==> config.mk <==
export PLATFORM = ihp-sg13g2
export DESIGN_NAME = svc_axil_wr_arbiter
export DESIGN_NICKNAME = d
export VERILOG_FILES = /design/src/rtl/svc_axil_wr_arbiter.sv
export SDC_FILE = /design/constraint.sdc
export NUM_CORES = 1
export LEC_CHECK = 0
export BUFFER_PORTS_ARGS = -buffer_cell sg13g2_buf_2
export CAP_MARGIN = 20
export CORE_AREA = 20 20 83 86
export DETAILED_ROUTE_END_ITERATION = 6
export DIE_AREA = 0 0 103 106
export PLACE_DENSITY_LB_ADDON = 0.3
export SYNTH_ARGS = -nofsm -noshare
export SYNTH_HDL_FRONTEND = slang
export SYNTH_SLANG_ARGS = --single-unit
==> constraint.sdc <==
create_clock -name clk -period 1.7 [get_ports clk]
set_input_delay 0 -clock clk [delete_from_list [all_inputs] [get_ports clk]]
set_output_delay 0 -clock clk [all_outputs]
set_load 0.01 [all_outputs]
==> src/rtl/svc_axil_wr_arbiter.sv <==
// Shares one AXI-Lite write manager port among NUM_M requesters, one transaction at a time.
// Define SVC_AXIL_WR_ARB_RR_EN for round-robin arbitration; otherwise lowest index wins.
module svc_axil_wr_arbiter #(
    parameter int NUM_M          = 2,
    parameter int AXI_ADDR_WIDTH = 8,
    parameter int AXI_DATA_WIDTH = 16,
    parameter int AXI_STRB_WIDTH = AXI_DATA_WIDTH / 8
) (
    input  logic                                clk,
    input  logic                                rst,
    input  logic [NUM_M-1:0]                    s_axil_awvalid,
    input  logic [NUM_M*AXI_ADDR_WIDTH-1:0]     s_axil_awaddr,
    output logic [NUM_M-1:0]                    s_axil_awready,
    input  logic [NUM_M-1:0]                    s_axil_wvalid,
    input  logic [NUM_M*AXI_DATA_WIDTH-1:0]     s_axil_wdata,
    input  logic [NUM_M*AXI_STRB_WIDTH-1:0]     s_axil_wstrb,
    output logic [NUM_M-1:0]                    s_axil_wready,
    output logic [NUM_M-1:0]                    s_axil_bvalid,
    output logic [NUM_M*2-1:0]                  s_axil_bresp,
    input  logic [NUM_M-1:0]                    s_axil_bready,
    output logic [AXI_ADDR_WIDTH-1:0]           m_axil_awaddr,
    output logic                                m_axil_awvalid,
    input  logic                                m_axil_awready,
    output logic [AXI_DATA_WIDTH-1:0]           m_axil_wdata,
    output logic [AXI_STRB_WIDTH-1:0]           m_axil_wstrb,
    output logic                                m_axil_wvalid,
    input  logic                                m_axil_wready,
    input  logic [1:0]                          m_axil_bresp,
    input  logic                                m_axil_bvalid,
    output logic                                m_axil_bready,
    output logic                                busy
);
    localparam int IDX_W = $clog2(NUM_M);

    typedef enum logic [1:0] {
        IDLE = 2'd0,
        XFER = 2'd1,
        RESP = 2'd2
    } state_t;

    state_t           state_r, state_nxt_s;
    logic [IDX_W-1:0] grant_idx_r, grant_idx_nxt_s, winner_s;
    logic             aw_done_r, aw_done_nxt_s, w_done_r, w_done_nxt_s;
    logic             any_req_s;

    assign any_req_s = |s_axil_awvalid;

`ifdef SVC_AXIL_WR_ARB_RR_EN
    logic [IDX_W-1:0] rr_ptr_r;
    logic [IDX_W-1:0] cand_s;
    int               cand_int_s;

    // Rotating search from rr_ptr; scanning offsets downward lets the nearest requester win.
    always_comb begin
        winner_s   = {IDX_W{1'b0}};
        cand_int_s = 0;
        cand_s     = {IDX_W{1'b0}};
        for (int k = NUM_M - 1; k >= 0; k--) begin
            cand_int_s = int'(rr_ptr_r) + k;
            if (cand_int_s >= NUM_M) begin
                cand_int_s = cand_int_s - NUM_M;
            end else begin
                cand_int_s = cand_int_s;
            end
            cand_s = IDX_W'(cand_int_s);
            if (s_axil_awvalid[cand_s]) begin
                winner_s = cand_s;
            end else begin
                winner_s = winner_s;
            end
        end
    end

    // Round-robin pointer advances past each new winner.
    always_ff @(posedge clk) begin
        if (rst) begin
            rr_ptr_r <= {IDX_W{1'b0}};
        end else if (state_r == IDLE && any_req_s) begin
            if (winner_s == IDX_W'(NUM_M - 1)) begin
                rr_ptr_r <= {IDX_W{1'b0}};
            end else begin
                rr_ptr_r <= winner_s + {{(IDX_W-1){1'b0}}, 1'b1};
            end
        end
    end
`else
    // Fixed priority: lowest-index awvalid wins.
    always_comb begin
        winner_s = {IDX_W{1'b0}};
        for (int k = NUM_M - 1; k >= 0; k--) begin
            if (s_axil_awvalid[k]) begin
                winner_s = IDX_W'(k);
            end else begin
                winner_s = winner_s;
            end
        end
    end
`endif

    // Data paths follow the grant in every state; only the valids are gated.
    assign m_axil_awaddr = s_axil_awaddr[grant_idx_r*AXI_ADDR_WIDTH +: AXI_ADDR_WIDTH];
    assign m_axil_wdata  = s_axil_wdata[grant_idx_r*AXI_DATA_WIDTH +: AXI_DATA_WIDTH];
    assign m_axil_wstrb  = s_axil_wstrb[grant_idx_r*AXI_STRB_WIDTH +: AXI_STRB_WIDTH];
    assign busy          = (state_r != IDLE);

    // Next-state logic and handshake routing for the granted requester.
    always_comb begin
        state_nxt_s     = state_r;
        grant_idx_nxt_s = grant_idx_r;
        aw_done_nxt_s   = aw_done_r;
        w_done_nxt_s    = w_done_r;
        s_axil_awready  = {NUM_M{1'b0}};
        s_axil_wready   = {NUM_M{1'b0}};
        s_axil_bvalid   = {NUM_M{1'b0}};
        s_axil_bresp    = {(NUM_M*2){1'b0}};
        m_axil_awvalid  = 1'b0;
        m_axil_wvalid   = 1'b0;
        m_axil_bready   = 1'b0;
        case (state_r)
            IDLE: begin
                if (any_req_s) begin
                    state_nxt_s     = XFER;
                    grant_idx_nxt_s = winner_s;
                    aw_done_nxt_s   = 1'b0;
                    w_done_nxt_s    = 1'b0;
                end else begin
                    state_nxt_s = IDLE;
                end
            end
            XFER: begin
                m_axil_awvalid             = s_axil_awvalid[grant_idx_r] & ~aw_done_r;
                s_axil_awready[grant_idx_r] = m_axil_awready & ~aw_done_r;
                m_axil_wvalid              = s_axil_wvalid[grant_idx_r] & ~w_done_r;
                s_axil_wready[grant_idx_r]  = m_axil_wready & ~w_done_r;
                aw_done_nxt_s = aw_done_r | (m_axil_awvalid & m_axil_awready);
                w_done_nxt_s  = w_done_r | (m_axil_wvalid & m_axil_wready);
                if (aw_done_nxt_s && w_done_nxt_s) begin
                    state_nxt_s = RESP;
                end else begin
                    state_nxt_s = XFER;
                end
            end
            RESP: begin
                s_axil_bvalid[grant_idx_r]         = m_axil_bvalid;
                s_axil_bresp[grant_idx_r*2 +: 2]   = m_axil_bresp;
                m_axil_bready                      = s_axil_bready[grant_idx_r];
                if (m_axil_bvalid && s_axil_bready[grant_idx_r]) begin
                    state_nxt_s = IDLE;
                end else begin
                    state_nxt_s = RESP;
                end
            end
            default: begin
                state_nxt_s = IDLE;
            end
        endcase
    end

    // State, grant and handshake-progress registers.
    always_ff @(posedge clk) begin
        if (rst) begin
            state_r     <= IDLE;
            grant_idx_r <= {IDX_W{1'b0}};
            aw_done_r   <= 1'b0;
            w_done_r    <= 1'b0;
        end else begin
            state_r     <= state_nxt_s;
            grant_idx_r <= grant_idx_nxt_s;
            aw_done_r   <= aw_done_nxt_s;
            w_done_r    <= w_done_nxt_s;
        end
    end
endmodule

==> ihp-sg13g2_excerpts/config.mk <==
# Excerpt of ihp-sg13g2/config.mk
# The design's config.mk overrides what is set with ?=.
export DONT_USE_CELLS += \
sg13g2_lgcp_1 \
sg13g2_sighold \
sg13g2_slgcp_1 \
sg13g2_dfrbp_2
export CORE_MARGIN ?= 17.5
export PLACE_DENSITY ?= 0.65
export MIN_ROUTING_LAYER    ?= Metal2
export MAX_ROUTING_LAYER    ?= Metal5
==> ihp-sg13g2_excerpts/tech.lef <==
# Excerpt of ihp-sg13g2/lef/sg13g2_tech.lef
LAYER Metal2
  TYPE ROUTING ;
  DIRECTION VERTICAL ;
  PITCH 0.48 ;
  WIDTH 0.20 ;
END Metal2
LAYER Metal3
  TYPE ROUTING ;
  DIRECTION HORIZONTAL ;
  PITCH 0.42 ;
  WIDTH 0.20 ;
END Metal3
LAYER Metal4
  TYPE ROUTING ;
  DIRECTION VERTICAL ;
  PITCH 0.48 ;
  WIDTH 0.20 ;
END Metal4
LAYER Metal5
  TYPE ROUTING ;
  DIRECTION HORIZONTAL ;
  PITCH 0.42 ;
  WIDTH 0.20 ;
END Metal5
# Excerpt of ihp-sg13g2/lef/sg13g2_stdcell.lef
SITE CoreSite
  CLASS CORE ;
  SIZE 0.48 BY 3.78 ;
END CoreSite
==> ihp-sg13g2_excerpts/setRC.tcl <==
# Excerpt of ihp-sg13g2/setRC.tcl
# kohm/um and pF/um, for estimates until the routed wires are extracted.
set_layer_rc -layer Metal2 -resistance 2.53519E-03 -capacitance 1.69121E-04
set_layer_rc -layer Metal3 -resistance 1.54329E-03 -capacitance 1.82832E-04
set_layer_rc -layer Metal4 -resistance 6.31424E-04 -capacitance 1.66454E-04
set_layer_rc -layer Metal5 -resistance 6.84051E-04 -capacitance 8.57431E-05
set_wire_rc -signal -resistance 2.07259E-03 -capacitance 1.73072E-04
set_wire_rc -clock -resistance 2.48603E-03 -capacitance 1.44812E-04
==> ihp-sg13g2_excerpts/cells.lib <==
/* Excerpt of the cell library that the flow read, with its values unchanged. Cells: for some kinds
   of gate, the type with the most instances after synthesis of run 1. It also covers part of the
   worst setup path after layout of run 1. Some of that path's arcs have their delay table, with
   only the index points near the path's slews and loads. Where several tables fit an arc's edges,
   the slowest sets its delay; tables that set no delay on this path are left out. Other cells,
   attributes and tables are omitted. */
/* ihp-sg13g2/lib/sg13g2_stdcell_typ_1p20V_25C.lib */
library (sg13g2_stdcell_typ_1p20V_25C) {
  delay_model : table_lookup;
  capacitive_load_unit (1,pf);
  leakage_power_unit : "1pW";
  time_unit : "1ns";
  voltage_unit : "1V";
  input_threshold_pct_fall : 50;
  input_threshold_pct_rise : 50;
  nom_temperature : 25;
  nom_voltage : 1.2;
  output_threshold_pct_fall : 50;
  output_threshold_pct_rise : 50;
  slew_lower_threshold_pct_fall : 20;
  slew_lower_threshold_pct_rise : 20;
  slew_upper_threshold_pct_fall : 80;
  slew_upper_threshold_pct_rise : 80;
  operating_conditions (sg13g2_stdcell_typ_1p20V_25C) {
    process : 1;
    temperature : 25;
    voltage : 1.2;
  }
  lu_table_template (TIMING_DELAY_7x7ds1) {
    variable_1 : input_net_transition;
    variable_2 : total_output_net_capacitance;
  }
  cell (sg13g2_buf_1) {
    area : 7.2576;
    pin (X) {
      direction : "output";
      function : "A";
      max_capacitance : 0.3;
      timing () {
        related_pin : "A";
        timing_sense : positive_unate;
        timing_type : combinational;
        cell_rise (TIMING_DELAY_7x7ds1) {
          index_1 ("0.0966, 0.174, 0.3294");
          index_2 ("0.001, 0.0234, 0.039, 0.0648");
          values ( \
            "0.0829743, 0.149228, 0.192875, 0.26469", \
            "0.103788, 0.170779, 0.214343, 0.286279", \
            "0.132908, 0.202704, 0.246186, 0.317797" \
          );
        }
      }
    }
    pin (A) {
      direction : "input";
      capacitance : 0.00226339;
    }
  }
  cell (sg13g2_buf_2) {
    area : 9.072;
    pin (X) {
      direction : "output";
      function : "A";
      max_capacitance : 0.6;
      timing () {
        related_pin : "A";
        timing_sense : positive_unate;
        timing_type : combinational;
        cell_fall (TIMING_DELAY_7x7ds1) {
          index_1 ("0.0186, 0.0966");
          index_2 ("0.001, 0.0468, 0.078");
          values ( \
            "0.0610477, 0.122568, 0.157706", \
            "0.0973287, 0.160149, 0.195372" \
          );
        }
      }
    }
    pin (A) {
      direction : "input";
      capacitance : 0.00261926;
    }
  }
  cell (sg13g2_dfrbpq_1) {
    area : 48.9888;
    pin (Q) {
      direction : "output";
      function : "IQ";
      max_capacitance : 0.3;
      timing () {
        related_pin : "CLK";
        timing_sense : non_unate;
        timing_type : rising_edge;
        cell_rise (TIMING_DELAY_7x7ds1) {
          index_1 ("0.0186, 0.0966");
          index_2 ("0.0234, 0.039, 0.0648");
          values ( \
            "0.221556, 0.264872, 0.336742", \
            "0.259702, 0.303134, 0.374646" \
          );
        }
      }
    }
    pin (CLK) {
      direction : "input";
      capacitance : 0.00276968;
    }
    pin (D) {
      direction : "input";
      capacitance : 0.00141962;
    }
    pin (RESET_B) {
      direction : "input";
      capacitance : 0.00508666;
    }
    ff (IQ,IQN) {
      clear : "RESET_B'";
      clocked_on : "CLK";
      next_state : "D";
    }
  }
  cell (sg13g2_inv_1) {
    area : 5.4432;
    cell_leakage_power : 63.0032;
    pin (Y) {
      direction : "output";
      function : "!(A)";
      max_capacitance : 0.3;
    }
    pin (A) {
      direction : "input";
      capacitance : 0.00286745;
    }
  }
  cell (sg13g2_mux2_1) {
    area : 18.144;
    cell_leakage_power : 246.339;
    pin (X) {
      direction : "output";
      function : "(!S*A0)+(S*A1)";
      max_capacitance : 0.3;
      timing () {
        related_pin : "S";
        timing_sense : negative_unate;
        timing_type : combinational;
        when : "(A0 * !A1)";
        cell_fall (TIMING_DELAY_7x7ds1) {
          index_1 ("0.174, 0.3294, 0.6408");
          index_2 ("0.001, 0.0234");
          values ( \
            "0.193266, 0.259153", \
            "0.223782, 0.289763", \
            "0.268417, 0.334422" \
          );
        }
      }
    }
    pin (A0) {
      direction : "input";
      capacitance : 0.00278055;
    }
    pin (A1) {
      direction : "input";
      capacitance : 0.00288461;
    }
    pin (S) {
      direction : "input";
      capacitance : 0.00505031;
    }
  }
  cell (sg13g2_nand2_1) {
    area : 7.2576;
    cell_leakage_power : 81.2456;
    pin (Y) {
      direction : "output";
      function : "!(A*B)";
      max_capacitance : 0.3;
    }
    pin (A) {
      direction : "input";
      capacitance : 0.00288593;
    }
    pin (B) {
      direction : "input";
      capacitance : 0.00297812;
    }
  }
  cell (sg13g2_nor2_1) {
    area : 7.2576;
    cell_leakage_power : 82.9235;
    pin (Y) {
      direction : "output";
      function : "!(A+B)";
      max_capacitance : 0.3;
    }
    pin (A) {
      direction : "input";
      capacitance : 0.00304068;
    }
    pin (B) {
      direction : "input";
      capacitance : 0.00291906;
    }
  }
}
# ---- Cells and area after synthesis of run 1, for the excerpt's cell types
# cell n area_um2
set synth_cell_usage {}
lappend synth_cell_usage {mux2_1 27 489.9}
lappend synth_cell_usage {nor2_1 10 72.6}
lappend synth_cell_usage {nand2_1 6 43.5}
lappend synth_cell_usage {inv_1 6 32.7}
lappend synth_cell_usage {dfrbpq_1 5 244.9}
lappend synth_cell_usage {buf_2 2 18.1}
lappend synth_cell_usage {buf_1 1 7.3}
lappend synth_cell_usage {{types not in the excerpt (16)} 29 315.7}
lappend synth_cell_usage {{all cells} 86 1224.7}

# ---- Cell delays on the worst setup path of the routed design of run 1
# With extracted wires. A load is pins plus wire; the timer also models wire resistance, so a delay can differ from the table's value at that load.
dict set report layout_path_start {
  kind {flip-flop to output port}
  launch_clock_arrival_ns 0.1464
}
# cell arc edges input_wire_delay_ns in_slew_ns fanout load_pF arc_delay_ns out_arrival_ns
set layout_arcs {}
lappend layout_arcs {dfrbpq_1 {CLK to Q} {rise to rise} 0.0000 0.0386 7 0.0274 0.2422 0.3886}
lappend layout_arcs {buf_1 {A to X} {rise to rise} 0.0002 0.1168 6 0.0295 0.1715 0.5603}
lappend layout_arcs {buf_1 {A to X} {rise to rise} 0.0002 0.1262 8 0.0504 0.2325 0.7931}
lappend layout_arcs {mux2_1 {S to X} {rise to fall} 0.0005 0.2100 1 0.0057 0.2140 1.0076}
lappend layout_arcs {buf_2 {A to X} {fall to fall} 0.0000 0.0414 1 0.0154 0.0910 1.0986}
dict set report layout_path_end {
  t_arrival_ns 1.0989
  t_required_ns 1.7000
  setup_slack_ns 0.6011
}

==> flow_metrics.py, run 1 <==
metrics = {
    "critical_path": {
        "path_delay_family": "buffers and inverters",
        "worst-endpoint-arrival_ps": 1100,
        "cp-end-kind": "output pin",
        "slowest_delay_ps": 240,
        "timing.critical_path.fanout_max": 8,
        "cp_cell_sequence": "buf_1 > buf_1 > mux2_1 > buf_2",
        "timing.critical_path.buf_inv": 3,
        "critPathRequiredTime_ps": 1700,
        "startpoint_type": "register",
        "crit_type": "reg2out",
        "critical-path-slowest-cell": "sg13g2_dfrbpq_1",
        "cp_common_cell": "sg13g2_buf_1",
    },
    "detailed_routing": {
        "iteration_count_of_the_initial_detailed_routing_pass": 4,
        "wl_metal2_um": 2730,
        "route.final.wire_length_um": 5550,
        "route.antenna.remaining_nets": 0,
        "metal3_wirelength_um": 2750,
        "dr.first_iter.drc_count": 49,
        "via_per_inst": 4.96,
        "drc_errors": 0,
        "via_count": 983,
        "wl_per_cell_um": 28.0,
        "metal4_wirelength_um": 63,
    },
    "sta": {
        "fanout_violations": 0,
        "setup_viol": 0,
        "period_needed_ps": 1100,
        "rsz0062_at_grt": "no",
        "fin_skew_ps": 2.84,
        "finalHoldViolations": 0,
        "fmax_mhz": 910,
        "total_neg_setup_slack_ps": 0,
        "timing.final.max_slew_violations": 0,
        "worst_slew_pin_slew_ps": 217,
        "final_min_period_over_clock_period_pct": 64.6,
        "relSlewSlack_pct": 91.3,
    },
    "power_and_ir_drop": {
        "p_comb_share_pct": 46.7,
        "design_power_total_mw": 0.450,
        "netSwitchingPower_mw": 0.125,
        "netSwitchingFraction_pct": 27.7,
        "cellLeakagePower_nw": 114,
        "powerDensity_mw_per_mm2": 204,
        "power_report.internal_total_mw": 0.325,
        "pwr-share-seq_pct": 38.2,
        "worst_ir_drop_vdd_v": 0.00204,
        "power.clock.fraction_pct": 15.1,
    },
    "clock_tree": {
        "cts_htree_levels": 1,
        "clockBufferDepth": 2,
        "clk_pin_slew_ps": 40,
        "clockRootBuffer": "sg13g2_buf_2",
        "tritoncts.num_buffers": 3,
        "number_of_post_cts_setup_repair_buffers": 0,
        "cts.sinks": 5,
        "holdBufCountCts": 0,
        "cts.repair.resized": 0,
        "worstSkewPairLatency_ps": 150,
        "tritoncts_clock_tree": "built",
    },
    "grt": {
        "grt_util_metal4_pct": 0,
        "grt.overflow.total": 0,
        "use_metal2_pct": 16.0,
        "grt-busiest-layer": "Metal2",
        "grt_start_max_net_pins": 9,
        "gr-usage-all-layers_pct": 6.80,
        "grt_pass1_vias": 1043,
        "grt_antenna_before_repair": 0,
        "grtUsagemetal3_pct": 11.8,
        "grt_pass1_wl_um": 7800,
    },
    "floorplan": {
        "coreArea_sq_mm": 0.00377,
        "die-width_um": 103,
        "n_tap_cell": 0,
        "start_util_pct": 32.5,
        "die_footprint_sq_mm": 0.0109,
        "rows": 16,
        "dieHeight_um": 106,
        "top_level_ports": 105,
    },
    "synthesis": {
        "syn_inst": 86,
        "share_of_the_yosys_chip_area_belonging_to_registers_pct": 20.0,
        "postSynthRegisterBits": 5,
        "avgSynthCellArea_sq_um": 14.2,
        "synth_largest_area_cell": "sg13g2_mux2_1",
        "yosys.cell_types.count": 23,
        "netlist_area_before_placement_sq_mm": 0.00122,
        "synth.top_cell.area_share_pct": 40.0,
        "synthesis.yosys.warnings": 1,
        "synth.area.top_cells": "sg13g2_mux2_1 (40%), sg13g2_dfrbpq_1 (20%), sg13g2_nor2_1 (5.9%)",
    },
    "place": {
        "dp_hpwl_um": 5040,
        "routabilityCongestion": 0.609,
        "port-buffer-count": 104,
        "place.detailed.instances": 194,
        "place_area_sq_mm": 0.00217,
    },
    "finish": {
        "fillers": 220,
        "antenna_cell_count": 0,
        "final-instance-count-excl-fill": 198,
        "post_route_cells_drive_above_1_share_pct": 54.5,
        "area.growth.synth_to_final_pct": 79.9,
        "final_design_area_no_fill_sq_mm": 0.00220,
        "design.final.nets": 264,
    },
    "flow_run": {
        "cap_viol_max_count": 0,
    },
    "worst_hold_path": {
        "path_class_of_the_lowest_slack_min_delay_path": "in2reg",
    },
    "run_status": {
        "outcome": "finished clean",
    },
}
[logic make-up after synthesis]
family	Yosys count	synth area share, %
and+or+nand+nor	32	21.6
other	1	0.593
muxes	28	41.6
DFF	5	20.0
AOI/OAI and AO/OA	9	8.29
buffers and inverters	11	7.85
[layer usage]
layer   vias up  share of wire (%)
Metal5        -                  0
Metal3       12                 50
Metal1      525                  -
Metal2      446                 49
Metal4        0                1.1
[synthesized netlist by cell type]
library cell,count
sg13g2_a221oi_1,2
sg13g2_tiehi,1
sg13g2_a22oi_1,1
sg13g2_and2_1,2
sg13g2_or2_1,1
sg13g2_nand2b_1,3
sg13g2_nand3_1,2
sg13g2_buf_1,1
sg13g2_buf_2,2
sg13g2_nor2b_1,1
sg13g2_a21o_1,2
sg13g2_a21oi_1,2
sg13g2_nand2_1,6
sg13g2_buf_4,1
sg13g2_o21ai_1,2
sg13g2_buf_8,1
sg13g2_dfrbpq_1,5
sg13g2_nor3_1,5
sg13g2_mux2_1,27
sg13g2_inv_1,6
sg13g2_nor4_1,2
sg13g2_mux2_2,1
sg13g2_nor2_1,10
[worst reg2reg max path, delay by kind of cell, from the launching register on]
kind	cells	stage delay, ps
muxes	1	160
and+or+nand+nor	1	100
DFF	1	240
AOI/OAI and AO/OA	2	260
buffers and inverters	1	170
[registers in the layout (all words and copies together), names as in the netlist]
register,count
w_done_r,1
grant_idx_r,1
aw_done_r,1
state_r,2
[power groups by stage]
stage | sequential (mW) | clock [mW] | combinational [mW]
after floorplan | 0.171 | 0 | 0.107
after global placement | 0.173 | 0 | 0.204
after detailed placement | 0.174 | 0 | 0.209
after CTS | 0.172 | 0.0697 | 0.211
after global routing | 0.173 | 0.0751 | 0.227
final | 0.172 | 0.0678 | 0.210
[layout make-up]
| type | instances | area (sq um) | area share, % |
|---|---|---|---|
| timing repair buffer | 109 | 980 | 44.5 |
| multi-input combinational | 69 | 876 | 39.8 |
| sequential | 5 | 245 | 11.1 |
| tie | 5 | 36.3 | 1.65 |
| inverter | 6 | 32.7 | 1.48 |
| clock buffer | 3 | 27.2 | 1.24 |
| clock inverter | 1 | 5.44 | 0.247 |
[placed cells by master, fill, tap and decap left out]
master	n
sg13g2_mux2_1	27
sg13g2_nand2b_1	3
sg13g2_a221oi_1	2
sg13g2_buf_1	5
sg13g2_nand2_1	6
sg13g2_buf_2	107
sg13g2_tiehi	5
sg13g2_mux2_2	1
sg13g2_nor4_1	2
sg13g2_inv_1	7
sg13g2_nor2b_1	1
sg13g2_a21o_1	2
sg13g2_a21oi_1	2
sg13g2_and2_1	2
sg13g2_nand3_1	2
sg13g2_or2_1	1
sg13g2_o21ai_1	2
sg13g2_nor3_1	5
sg13g2_dfrbpq_1	5
sg13g2_a22oi_1	1
sg13g2_nor2_1	10
[final timing paths]
kind                            slack [ps]                startpoint  cells after the start                  endpoint
worst min-delay path                     2                       rst                      2  grant_idx_r$_SDFFE_PP0P_
worst min register to register         360     w_done_r$_SDFFE_PP0P_                      2     w_done_r$_SDFFE_PP0P_
worst max-delay path                   600  grant_idx_r$_SDFFE_PP0P_                      4          m_axil_wdata[14]
worst max register to register         620  grant_idx_r$_SDFFE_PP0P_                      5     state_r[1]$_SDFF_PP0_
[metrics by stage]
step | worst slack (ps) | util [%] | hold WS [ps]
5_1_grt | 506 | 58.4 | 1.11
2_1_floorplan | 870 | - | 52.7
3_5_place_dp | 632 | 57.5 | 158
6_report | 601 | 58.4 | 1.96
3_3_place_gp | 686 | 57.5 | 158
4_1_cts | 584 | 58.4 | 0.116
Note: power is estimated with default switching activity, not from simulation.
==> run 2: changes to the inputs <==
- clock period: 1.7 -> 1.2 ns (I/O delays scaled with it)
==> run 2 against run 1 <==
Net effect: core utilization unchanged; clock skew down 2.4 ps; routed wire length up 0.36%; die area unchanged; worst setup slack worse by 500 ps; sequential power up 42%; sequential share of layout area unchanged; largest power group unchanged; highest routed layer unchanged.
==> flow_metrics.py, run 2 (synthesis results as in run 1) <==
metrics = {
    "finish": {
        "final_util_pct": 58.4,
        "largest_register": "state_r",
        "largest_register_ff_count": 2,
        "final-instance-count-excl-fill": 198,
        "area.growth.synth_to_final_pct": 79.9,
        "commonest_non_fill_non_tap_cell_in_the_layout": "sg13g2_buf_2",
        "final_design_area_no_fill_sq_mm": 0.00220,
        "design.final.nets": 264,
        "fillers": 236,
        "most-common-layout-cells": "sg13g2_buf_2 (107), sg13g2_mux2_1 (27), sg13g2_nor2_1 (10)",
        "post_route_cells_drive_above_1_share_pct": 54.5,
        "antenna_cell_count": 0,
    },
    "grt": {
        "gr-usage-all-layers_pct": 6.77,
        "grt_start_max_net_pins": 9,
        "grt_pass1_wl_um": 7680,
        "grt_pass1_vias": 990,
        "grt.overflow.total": 0,
        "grt_antenna_before_repair": 0,
    },
    "place": {
        "port-buffer-count": 104,
        "place.detailed.instances": 194,
        "place_area_sq_mm": 0.00217,
        "routabilityCongestion": 0.609,
        "dp_hpwl_um": 5180,
    },
    "sta": {
        "relSlewSlack_pct": 91.4,
        "fmax_mhz": 914,
        "fanout_violations": 0,
        "setup_viol": 0,
        "period_needed_ps": 1090,
        "worst_slew_pin_slew_ps": 215,
        "final_min_period_over_clock_period_pct": 91.2,
        "timing.final.max_slew_violations": 0,
        "finalHoldViolations": 0,
        "fin_skew_ps": 0.479,
        "rsz0062_at_grt": "no",
        "total_neg_setup_slack_ps": 0,
    },
    "worst_hold_path": {
        "min_delay_path_depth": 2,
        "holdPathEnd": "w_done_r$_SDFFE_PP0P_",
        "hold_start": "rst",
        "path_class_of_the_lowest_slack_min_delay_path": "in2reg",
    },
    "critical_path": {
        "worst_reg2reg_startpoint": "grant_idx_r$_SDFFE_PP0P_",
        "startpoint_type": "register",
        "timing.critical_path.fanout_max": 8,
        "r2r_end": "state_r[1]$_SDFF_PP0_",
        "cp-end-kind": "output pin",
        "crit_type": "reg2out",
        "worst-endpoint-arrival_ps": 1090,
        "critPathRequiredTime_ps": 1200,
        "r2r_setup_slack_ps": 260,
        "ff2ff_path_depth": 4,
    },
    "power_and_ir_drop": {
        "worst_ir_drop_vdd_v": 0.00203,
        "powerDensity_mw_per_mm2": 289,
        "cellLeakagePower_nw": 109,
        "design_power_total_mw": 0.636,
    },
    "detailed_routing": {
        "metal4_wirelength_um": 53,
        "wl_metal2_um": 2810,
        "via_count": 968,
        "via_per_inst": 4.89,
        "dr.first_iter.drc_count": 54,
        "metal3_wirelength_um": 2710,
        "route.final.wire_length_um": 5570,
        "drc_errors": 0,
        "wl_per_cell_um": 28.1,
        "route.antenna.remaining_nets": 0,
        "iteration_count_of_the_initial_detailed_routing_pass": 4,
    },
    "floorplan": {
        "rows": 16,
        "die_footprint_sq_mm": 0.0109,
        "coreArea_sq_mm": 0.00377,
        "n_tap_cell": 0,
        "top_level_ports": 105,
        "dieHeight_um": 106,
        "die-width_um": 103,
        "start_util_pct": 32.5,
    },
    "clock_tree": {
        "tritoncts.num_buffers": 3,
        "cts.sinks": 5,
        "worstSkewPairLatency_ps": 140,
        "clockRootBuffer": "sg13g2_buf_2",
        "number_of_post_cts_setup_repair_buffers": 0,
        "clk_pin_slew_ps": 40,
        "cts.repair.resized": 0,
        "clockBufferDepth": 2,
        "tritoncts_clock_tree": "built",
        "cts_htree_levels": 1,
        "holdBufCountCts": 0,
    },
    "run_status": {
        "outcome": "finished clean",
    },
    "flow_run": {
        "cap_viol_max_count": 0,
    },
}
## run 2: cell counts in the layout (fill, tap and decap cells not counted)
No cell type changed its count.
## run 2: worst max-delay path by stage
stage,start,endpoint,slack [ps]
2_1_floorplan,grant_idx_r$_SDFFE_PP0P_,state_r[1]$_SDFF_PP0_,370
6_report,grant_idx_r$_SDFFE_PP0P_,m_axil_wdata[7],110
3_3_place_gp,grant_idx_r$_SDFFE_PP0P_,m_axil_awaddr[4],290
4_1_cts,grant_idx_r$_SDFFE_PP0P_,m_axil_wdata[7],90
3_5_place_dp,grant_idx_r$_SDFFE_PP0P_,state_r[1]$_SDFF_PP0_,250
5_1_grt,grant_idx_r$_SDFFE_PP0P_,m_axil_wstrb[1],4
## run 2: worst max-delay path: stages (launching register included)
cell	delay (ps)
sg13g2_dfrbpq_1	260
sg13g2_buf_1	170
sg13g2_buf_1	220
sg13g2_mux2_1	210
sg13g2_buf_2	90
## run 2: report_power, final
group / switching, mW / internal [mW]
clock: 0.0432 / 0.0515
combinational: 0.124 / 0.173
sequential: 0.00755 / 0.236
total: 0.175 / 0.461
## run 2: per-layer routing
layer	part of all wire [%]	GRT usage, %	vias to the layer above
Metal5	0	0	-
Metal4	0.95	0	0
Metal3	49	11.2	16
Metal2	50	16.7	429
Metal1	-	-	523
## run 2: cell type report
cell class / instances / area (sq um) / share of cell area (%)
repair buffers: 109 / 980 / 44.5
clock inverters: 1 / 5.44 / 0.247
multi-input cells: 69 / 876 / 39.8
inverters: 6 / 32.7 / 1.48
tie cells: 5 / 36.3 / 1.65
clock buffers: 3 / 27.2 / 1.24
flip-flops and latches: 5 / 245 / 11.1
## run 2: stage by stage
step           hold slack, ps  worst slack [ps]
2_1_floorplan            52.7               370
3_3_place_gp              155               294
3_5_place_dp              159               254
4_1_cts                  7.60              88.5
5_1_grt                  13.8              3.98
6_report                 6.20               105
==> run 3: changes to the inputs <==
==> constraint.sdc (replaced) <==
create_clock -name clk -period 1.3 [get_ports clk]
set_input_delay 0 -clock clk [delete_from_list [all_inputs] [get_ports clk]]
set_output_delay 0 -clock clk [all_outputs]
set_load 0.1 [all_outputs]
==> run 3 against run 2 <==
Net effect: clock power down 11%; routed wire length about the same; worst setup slack better by 41 ps; die area unchanged; worst hold slack better by 3.3 ps; first-iteration DRC count down 41%; power up 36%; global-route usage down 0.13 points; sequential power down 7%; count of clock-buffer cells in the layout unchanged; sequential cell count unchanged; final area up 1.5%.
==> flow_metrics.py, run 3 (synthesis results as in run 1) <==
metrics = {
    "grt": {
        "grt_pass1_vias": 967,
        "grtUsagemetal3_pct": 10.8,
        "grt.overflow.total": 0,
        "use_metal2_pct": 16.6,
        "grt_util_metal4_pct": 0,
        "grt_pass1_wl_um": 7550,
        "grt-busiest-layer": "Metal2",
        "gr-usage-all-layers_pct": 6.64,
        "grt_start_max_net_pins": 9,
        "grt_antenna_before_repair": 0,
    },
    "critical_path": {
        "timing.critical_path.buf_inv": 3,
        "startpoint_type": "register",
        "critPathRequiredTime_ps": 1300,
        "slowest_delay_ps": 260,
        "worst-endpoint-arrival_ps": 1150,
        "path_delay_family": "buffers and inverters",
        "cp_common_cell": "sg13g2_buf_2",
        "critical-path-slowest-cell": "sg13g2_dfrbpq_1",
        "crit_type": "reg2out",
        "cp_cell_sequence": "buf_1 > buf_2 > mux2_1 > buf_2",
        "timing.critical_path.fanout_max": 8,
        "cp-end-kind": "output pin",
    },
    "finish": {
        "largest_register": "state_r",
        "area.growth.synth_to_final_pct": 82.5,
        "fillers": 208,
        "post_route_cells_drive_above_1_share_pct": 57.1,
        "register_area_sq_um": 245,
        "multi_input_logic_area_sq_um": 905,
        "antenna_cell_count": 0,
        "largest_register_ff_count": 2,
        "design.final.nets": 264,
        "commonest_non_fill_non_tap_cell_in_the_layout": "sg13g2_buf_2",
        "final_design_area_no_fill_sq_mm": 0.00224,
        "most-common-layout-cells": "sg13g2_buf_2 (109), sg13g2_mux2_1 (27), sg13g2_nor2_1 (10)",
        "final_util_pct": 59.2,
    },
    "sta": {
        "timing.final.max_slew_violations": 0,
        "relSlewSlack_pct": 91.0,
        "period_needed_ps": 1150,
        "finalHoldViolations": 0,
        "final_min_period_over_clock_period_pct": 88.8,
        "worst_slew_pin_slew_ps": 225,
        "fanout_violations": 0,
        "rsz0062_at_grt": "no",
        "setup_viol": 0,
        "fmax_mhz": 867,
        "worst_hold_slack_ps": 9.47,
        "fin_skew_ps": 3.39,
    },
    "worst_hold_path": {
        "path_class_of_the_lowest_slack_min_delay_path": "in2reg",
    },
    "floorplan": {
        "top_level_ports": 105,
        "start_util_pct": 32.5,
        "rows": 16,
        "coreArea_sq_mm": 0.00377,
        "die-width_um": 103,
        "dieHeight_um": 106,
        "n_tap_cell": 0,
        "die_footprint_sq_mm": 0.0109,
    },
    "detailed_routing": {
        "via_per_inst": 4.93,
        "via_count": 976,
        "dr.first_iter.drc_count": 32,
        "route.antenna.remaining_nets": 0,
        "wl_per_cell_um": 28.1,
        "drc_errors": 0,
        "route.final.wire_length_um": 5570,
        "iteration_count_of_the_initial_detailed_routing_pass": 4,
    },
    "power_and_ir_drop": {
        "design_power_total_mw": 0.862,
        "powerDensity_mw_per_mm2": 386,
        "worst_ir_drop_vdd_v": 0.00407,
        "cellLeakagePower_nw": 114,
    },
    "clock_tree": {
        "clockRootBuffer": "sg13g2_buf_2",
        "cts.repair.resized": 0,
        "worstSkewPairLatency_ps": 140,
        "tritoncts_clock_tree": "built",
        "holdBufCountCts": 0,
        "cts.sinks": 5,
        "cts_htree_levels": 1,
        "number_of_post_cts_setup_repair_buffers": 0,
        "clockBufferDepth": 2,
        "tritoncts.num_buffers": 3,
        "clk_pin_slew_ps": 40,
    },
    "place": {
        "port-buffer-count": 104,
        "place_area_sq_mm": 0.00220,
        "dp_hpwl_um": 5120,
        "routabilityCongestion": 0.619,
    },
    "flow_run": {
        "cap_viol_max_count": 0,
    },
    "run_status": {
        "outcome": "finished clean",
    },
}
-- run 3: changes by cell type in the layout (fill, tap and decap cells not counted) --
cell,change
sg13g2_nor3_2,+1
sg13g2_nor3_1,-1
sg13g2_buf_2,+2
sg13g2_nor4_1,-2
sg13g2_nor4_2,+2
sg13g2_buf_1,-2
-- run 3: stage by stage --
step	setup WS (ps)	TNS [ps]	instances
global route	61.3	0	198
global placement	278	0	194
finish	146	0	198
floorplan	-165	-372	90
detailed placement	230	0	194
CTS	65.0	0	198
-- run 3: per-layer routing --
metal   vias to the layer above  wire [um]  share of wire, %
Metal1                      524          -                 -
Metal3                       22       2650                48
Metal5                        -          0                 0
Metal4                        0        103               1.9
Metal2                      430       2820                51
-- run 3: worst paths after layout --
| path | start | slack [ps] | end | depth (start not counted) |
|---|---|---|---|---|
| worst max-delay path | grant_idx_r$_SDFFE_PP0P_ | 150 | m_axil_awaddr[5] | 4 |
| worst min-delay path | rst | 9 | grant_idx_r$_SDFFE_PP0P_ | 2 |
| worst max register to register | grant_idx_r$_SDFFE_PP0P_ | 350 | state_r[1]$_SDFF_PP0_ | 5 |
| worst min register to register | w_done_r$_SDFFE_PP0P_ | 360 | w_done_r$_SDFFE_PP0P_ | 2 |
-- run 3: power breakdown --
group	switching (mW)	total, mW	internal, mW
Sequential	0.00829	0.226	0.218
Combinational	0.387	0.551	0.165
Clock	0.0370	0.0845	0.0475
Total	0.432	0.862	0.430
-- run 3: final cells by class --
type	count	share of cell area [%]
inverter	6	1.46
clock buffer	3	1.22
tie	5	1.62
timing repair buffer	109	44.0
clock inverter	1	0.244
sequential	5	11.0
multi-input combinational	69	40.5
